File: src/rtl/sum_1digit_bcd_if.sv
// rtl/sum_1digit_bcd_if.sv - operand and result bundle for one BCD adder digit
interface sum_1digit_bcd_if;
   logic [3:0] nr1;
   logic [3:0] nr2;
   logic       carry_in;
   logic       in_valid;
   logic [3:0] sum;
   logic       carry_out;
   logic [3:0] sum_q;
   logic       carry_q;
   logic       out_valid;

   // Producer side: drives operands, observes results
   modport master (
      output nr1, nr2, carry_in, in_valid,
      input  sum, carry_out, sum_q, carry_q, out_valid
   );

   // Adder side: consumes operands, drives results
   modport slave (
      input  nr1, nr2, carry_in, in_valid,
      output sum, carry_out, sum_q, carry_q, out_valid
   );
endinterface

File: src/rtl/sum_1digit_bcd.sv
// rtl/sum_1digit_bcd.sv - single-digit BCD adder, optional digit check via SUM_1DIGIT_BCD_DIGIT_CHECK_EN
module sum_1digit_bcd (
   input  logic            clk,
   input  logic            rst,
   sum_1digit_bcd_if.slave bus
`ifdef SUM_1DIGIT_BCD_DIGIT_CHECK_EN
   ,
   output logic            bcd_err,
   output logic            bcd_err_c
`endif
);

   logic [4:0] raw;
   logic [3:0] adj;
   logic       dec_carry;
   logic [3:0] sum_c;

   // Binary sum of the digit, then decimal correction when it passes 9.
   // Only the low nibble of raw + 6 survives, so the add is done at 4 bits.
   always_comb begin
      raw       = {1'b0, bus.nr1} + {1'b0, bus.nr2} + {4'd0, bus.carry_in};
      adj       = raw[3:0] + 4'd6;
      dec_carry = (raw > 5'd9);
      sum_c     = dec_carry ? adj : raw[3:0];
   end

   assign bus.sum       = sum_c;
   assign bus.carry_out = dec_carry;

`ifdef SUM_1DIGIT_BCD_DIGIT_CHECK_EN
   // Flag any operand outside the decimal digit range.
   always_comb begin
      bcd_err_c = (bus.nr1 > 4'd9) | (bus.nr2 > 4'd9);
   end
`endif

   // Registered result: captured on in_valid, held otherwise; reset wins.
   always_ff @(posedge clk) begin
      if (rst) begin
         bus.sum_q     <= 4'd0;
         bus.carry_q   <= 1'b0;
         bus.out_valid <= 1'b0;
`ifdef SUM_1DIGIT_BCD_DIGIT_CHECK_EN
         bcd_err       <= 1'b0;
`endif
      end else begin
         bus.out_valid <= bus.in_valid;
         if (bus.in_valid) begin
            bus.sum_q   <= sum_c;
            bus.carry_q <= dec_carry;
`ifdef SUM_1DIGIT_BCD_DIGIT_CHECK_EN
            bcd_err     <= bcd_err_c;
`endif
         end
      end
   end

endmodule

File: src/flat_wrapper.sv
// flat-port wrapper written by rule: the top's interface ports become plain ports
module sum_1digit_bcd_flat 
  (clk, rst, bus_nr1, bus_nr2, bus_carry_in, bus_in_valid, bus_sum, bus_carry_out, bus_sum_q, bus_carry_q, bus_out_valid);
  sum_1digit_bcd_if bus_i ();
  input  logic clk;
  input  logic rst;
  input wire logic [$bits(bus_i.nr1)-1:0] bus_nr1;
  input wire logic [$bits(bus_i.nr2)-1:0] bus_nr2;
  input wire logic [$bits(bus_i.carry_in)-1:0] bus_carry_in;
  input wire logic [$bits(bus_i.in_valid)-1:0] bus_in_valid;
  output wire logic [$bits(bus_i.sum)-1:0] bus_sum;
  output wire logic [$bits(bus_i.carry_out)-1:0] bus_carry_out;
  output wire logic [$bits(bus_i.sum_q)-1:0] bus_sum_q;
  output wire logic [$bits(bus_i.carry_q)-1:0] bus_carry_q;
  output wire logic [$bits(bus_i.out_valid)-1:0] bus_out_valid;
  assign bus_i.nr1 = bus_nr1;
  assign bus_i.nr2 = bus_nr2;
  assign bus_i.carry_in = bus_carry_in;
  assign bus_i.in_valid = bus_in_valid;
  assign bus_sum = bus_i.sum;
  assign bus_carry_out = bus_i.carry_out;
  assign bus_sum_q = bus_i.sum_q;
  assign bus_carry_q = bus_i.carry_q;
  assign bus_out_valid = bus_i.out_valid;
  sum_1digit_bcd u_core (.clk(clk), .rst(rst), .bus(bus_i));
endmodule
File: config.mk
export PLATFORM = asap7
export DESIGN_NAME = sum_1digit_bcd_flat
export DESIGN_NICKNAME = d
export VERILOG_FILES = /design/src/rtl/sum_1digit_bcd_if.sv /design/src/rtl/sum_1digit_bcd.sv /design/src/flat_wrapper.sv
export SDC_FILE = /design/constraint.sdc
export NUM_CORES = 1
export LEC_CHECK = 0
export BUFFER_PORTS_ARGS = -buffer_cell BUFx4_ASAP7_75t_R
export CAP_MARGIN = 40
export CORE_AREA = 1 1 5.1 5.3
export CORNER = TC
export DETAILED_ROUTE_END_ITERATION = 8
export DIE_AREA = 0 0 6.1 6.3
export GPL_TIMING_DRIVEN = 0
export PLACE_DENSITY = 0.69
export RECOVER_POWER = 25
export SETUP_SLACK_MARGIN = 5.0
export SYNTH_ARGS = -nofsm -noshare
export SYNTH_HDL_FRONTEND = slang
export SYNTH_SLANG_ARGS = --single-unit
export TNS_END_PERCENT = 50
File: constraint.sdc
# times in ps, capacitances in fF
create_clock -name clk -period 1599 [get_ports clk]
set_input_delay 479.7 -clock clk [delete_from_list [all_inputs] [get_ports clk]]
set_output_delay 479.7 -clock clk [all_outputs]
set_load 1 [all_outputs]
# After elaboration in Yosys (flattened, before gate mapping)
# Index checks and enable logic that the tools add are counted.
[op_classes]
n_bitwise = 0
reduce_logical = 0
eq_ne = 0
addsub = 3
n_mul = 0
n_lt_le_gt_ge = 1
n_shift = 0
div_mod_pow = 0
n_mux = 1
[op_table]
columns = ["cell", "n"]
rows = [
  ["adder 4 x 4 -> 5 bit", 1],
  ["adder 5 x 1 -> 5 bit", 1],
  ["greater-than comparator 5 x 4 -> 1 bit, second input constant", 1],
  ["adder 4 x 3 -> 4 bit, second input constant", 1],
  ["two-way mux 4 bit", 1],
]
[totals]
ff_bits = 6
romBits = 0
ram_bits = 0
latchBits = 0
mem_count = 0
out_inout_bits = 11
inputBits = 12
word_cells = 8

# Longest topological paths before layout
[logic_depth]
depth_word = 4
depth_mapped = 10
depth_no_buf = 9

# Worst setup path after synthesis
# Ideal clock, no wire load.
[synth_path]
path_type = "input-to-output"
start = "in bus_nr2[0]"
end = "out bus_sum[2]"
n_path_buf = 1
path_slack_ps = 334.9
required_ps = 1119.3
path_stages = 9
t_arrival_ps = 784.4
path_cell_list = "FAx1 -> INVx1 -> MAJx2 -> MAJx2 -> FAx1 -> AND2x2 -> OR4x1 -> OA211x2 -> BUFx6f"
[synth_via]
elab_chain_cells = 4
[synth_lines]
columns = ["item", "line_no", "rtl"]
rows = [
  ["start: declaration", "flat_wrapper.sv:8", "input wire logic [$bits(bus_i.nr2)-1:0] bus_nr2;"],
  ["adder 4 x 4 -> 5 bit *", "sum_1digit_bcd.sv:21", "raw = {1'b0, bus.nr1} + {1'b0, bus.nr2} + {4'd0, bus.carry_in};"],
  ["adder 5 x 1 -> 5 bit *", "sum_1digit_bcd.sv:21", ""],
  ["adder 4 x 3 -> 4 bit or greater-than comparator 5 x 4 -> 1 bit (tied branches)", "sum_1digit_bcd.sv:22, sum_1digit_bcd.sv:23", ""],
  ["two-way mux 4 bit *", "sum_1digit_bcd.sv:24", "sum_c = dec_carry ? adj : raw[3:0];"],
  ["end: declaration", "flat_wrapper.sv:11", "output wire logic [$bits(bus_i.sum)-1:0] bus_sum;"],
]
# Mark *: on every way between the ends. The rest lies on a longest branch, timed or not.

# Final worst setup path
# Ends and elaborated chain as after synthesis.

==> impl_results.md <==
- Via count: 519
- Syn_nets: 70
- Post-Route WL: 115 µm
- Most common cell after layout, fill and taps aside: BUFx4
- Share of cells above drive strength 1: 56.3%
- Filler Cell Count: 103
- Worst setup EP type: primary output
- Die height: 6.30 µm
- Worst-path maximum fanout: 4
- FF/Latch Area: 1.75 µm²
- M3 usage: 7.40%
- Row cnt: 15
- Ant. Diodes: 0
- H-tree level count: 1
- Clk root buf: BUFx2
- Worst-skew pair later-pin latency: 35 ps
- Dpl hpwl: 108 µm
- Pre-CTS WS: 265 ps
- Finish-stage setup viols: 0
- Final core area utilization: 61.8%
- Worst Hold Class: flip-flop to flip-flop
- Multi-input logic area: 4.29 µm²
- Syn_area_per_cell: 0.124 µm²
- Peak supply drop: 471 µV
- Vias per cell: 4.72
- Placed inst area: 9.91 µm²
- Period utilisation layout: 83.5%
- Commonest cells after routing, fill and taps aside: 22 x BUFx4, 14 x INVx1, 6 x AND2x2, 6 x DFFHQNx1, 5 x OA21x2
- IO Pins: 23
- Initial Util: 41.4%
- DR iter-0 viols: 0
- IO Port Bufs: 22
- DRC viols: 0
- Final layout net count: 97
- Max_cap viols: 0
- Final Critical Period: 1334 ps
- Grt peak-use layer: M3
- Max-slew headroom: 58.8%
- Final TNS setup: 0 ps
- Crit Path Class: input port to primary output
- Synth Warn #: 1
- First-pass GRT wire length: 194 µm
- Hold WS: 60.0 ps
- Yosys reg bits: 6
- All-Layer GR Usage: 3.96%
- Outcome: complete, no violations
- Pin count of the biggest net entering global routing: 9
- Clock tree from TritonCTS: built
- Cell Pwr Density: 1820 nW/µm²
- RePlAce Congestion: 0.478
- RSZ-0062 raised after global routing: false
- Die area: 38.4 µm²
- Avg WL per Cell: 1.05 µm
- Vias in the first global route: 526
- Detail Route Antenna Nets: 0
- Worst Tran Pin Value: 132 ps
- Post-CTS setup buffers: 0
- Final Worst Setup Slack: 265 ps
- Hold Vio Cnt, Final: 0
- Length of the first detailed-routing pass in iterations: 1
- Layout area overhead: 49.1%
- Clk sink count: 6
- Cells after Synth: 55
- CP Launch Type: input port
- Placeable Area: 16.4 µm²
- # resized after CTS: 0
- Distinct cells, synth: 17
- Fin. max-slew vios: 0
- Setup Skew: 0 ps
- Clock Path Buffers: 2
- Leakage: 7.94 nW
- Cts hold-fix bufs: 0
- GR M2 Demand/Resource: 6.57%
- Die W: 6.10 µm
- Cell area after layout: 10.1 µm²
- Clock edge transition at the registers on the reported setup and hold paths: 12 ps
- Grt ovf: 0
- Max Freq: 749 MHz
- WP data arrival: 855 ps
- Worst EP required: 1119 ps
- GR Layer Usage M4: 2.06%
- Mapped Area: 6.79 µm²
- Sequential area share after synthesis: 25.8%
- CTS buffer count: 3
[cell families after synthesis]
family,after synthesis,share of synthesized area [%]
simple gates,12,15.9
xor+xnor,4,9.66
flops,6,25.8
compound gates,13,24.7
fa+ha+maj,5,12.9
buf+inv,15,11.2
[registers in the layout, indices dropped and copies added, names as in the netlist]
signal,count
u_core.bus.carry_q,1
u_core.bus.sum_q,4
u_core.bus.out_valid,1
[report_power, final]
group,internal [W],switching [W]
clock network,0.00000190,0.00000144
logic,0.00000586,0.00000405
registers,0.00000502,0.000000175
[synthesized netlist by cell type]
| cell | number | share of area, % |
|---|---|---|
| INVx1 | 14 | 9.0 |
| AND2x2 | 6 | 7.7 |
| DFFHQNx1 | 6 | 26 |
| OA21x2 | 5 | 7.5 |
| NAND2x1 | 4 | 5.2 |
| FAx1 | 3 | 9.0 |
| AO21x1 | 2 | 2.6 |
| AOI221x1 | 2 | 6.0 |
| MAJx2 | 2 | 3.9 |
| OA211x2 | 2 | 3.4 |
| OR4x1 | 2 | 3.0 |
| XNOR2x2 | 2 | 4.7 |
| AO211x2 | 1 | 3.4 |
| BUFx6f | 1 | 2.1 |
| OAI21x1 | 1 | 1.7 |
| XNOR2x1 | 1 | 2.6 |
| XOR2x2 | 1 | 2.4 |
[area by class of cell]
type                    count  area share [%]
repair buffers             22            22.2
clock buffers               3            2.16
well taps                  30            8.63
inverters                  14            6.04
flip-flops and latches      6            17.3
multi-input cells          34            42.3
plain buffers               1            1.44
[metal layers]
metal	part of all wire (%)	wire length [µm]
M7	0	0
M4	12	14
M3	47	54
M6	0	0
M5	8.7	10
M2	31	36
[worst max-delay path, stage by stage]
cell	delay (ps)
BUFx4	24
FAx1	22
INVx1	21
MAJx2	32
MAJx2	30
FAx1	81
AND2x2	45
OR4x1	38
OA211x2	39
BUFx6f	18
BUFx4	24
[through the flow]
| step | instances | total power (W) |
|---|---|---|
| 2_1_floorplan | 55 | 0.0000116 |
| 3_3_place_gp | 107 | 0.0000153 |
| 3_5_place_dp | 107 | 0.0000154 |
| 4_1_cts | 110 | 0.0000186 |
| 5_1_grt | 110 | 0.0000192 |
| 6_report | 110 | 0.0000185 |
[worst paths after layout]
kind,slack (ps),from,endpoint,depth (start not counted)
worst max register to register,1485,u_core.bus.sum_q[1],u_core.bus.sum_q[1],3
worst min register to register,60,u_core.bus.carry_q,u_core.bus.carry_q,1
worst min-delay path,60,u_core.bus.carry_q,u_core.bus.carry_q,1
worst max-delay path,265,bus_nr2[0],bus_sum[2],11
No activity file was read; power rests on OpenSTA's default activity.
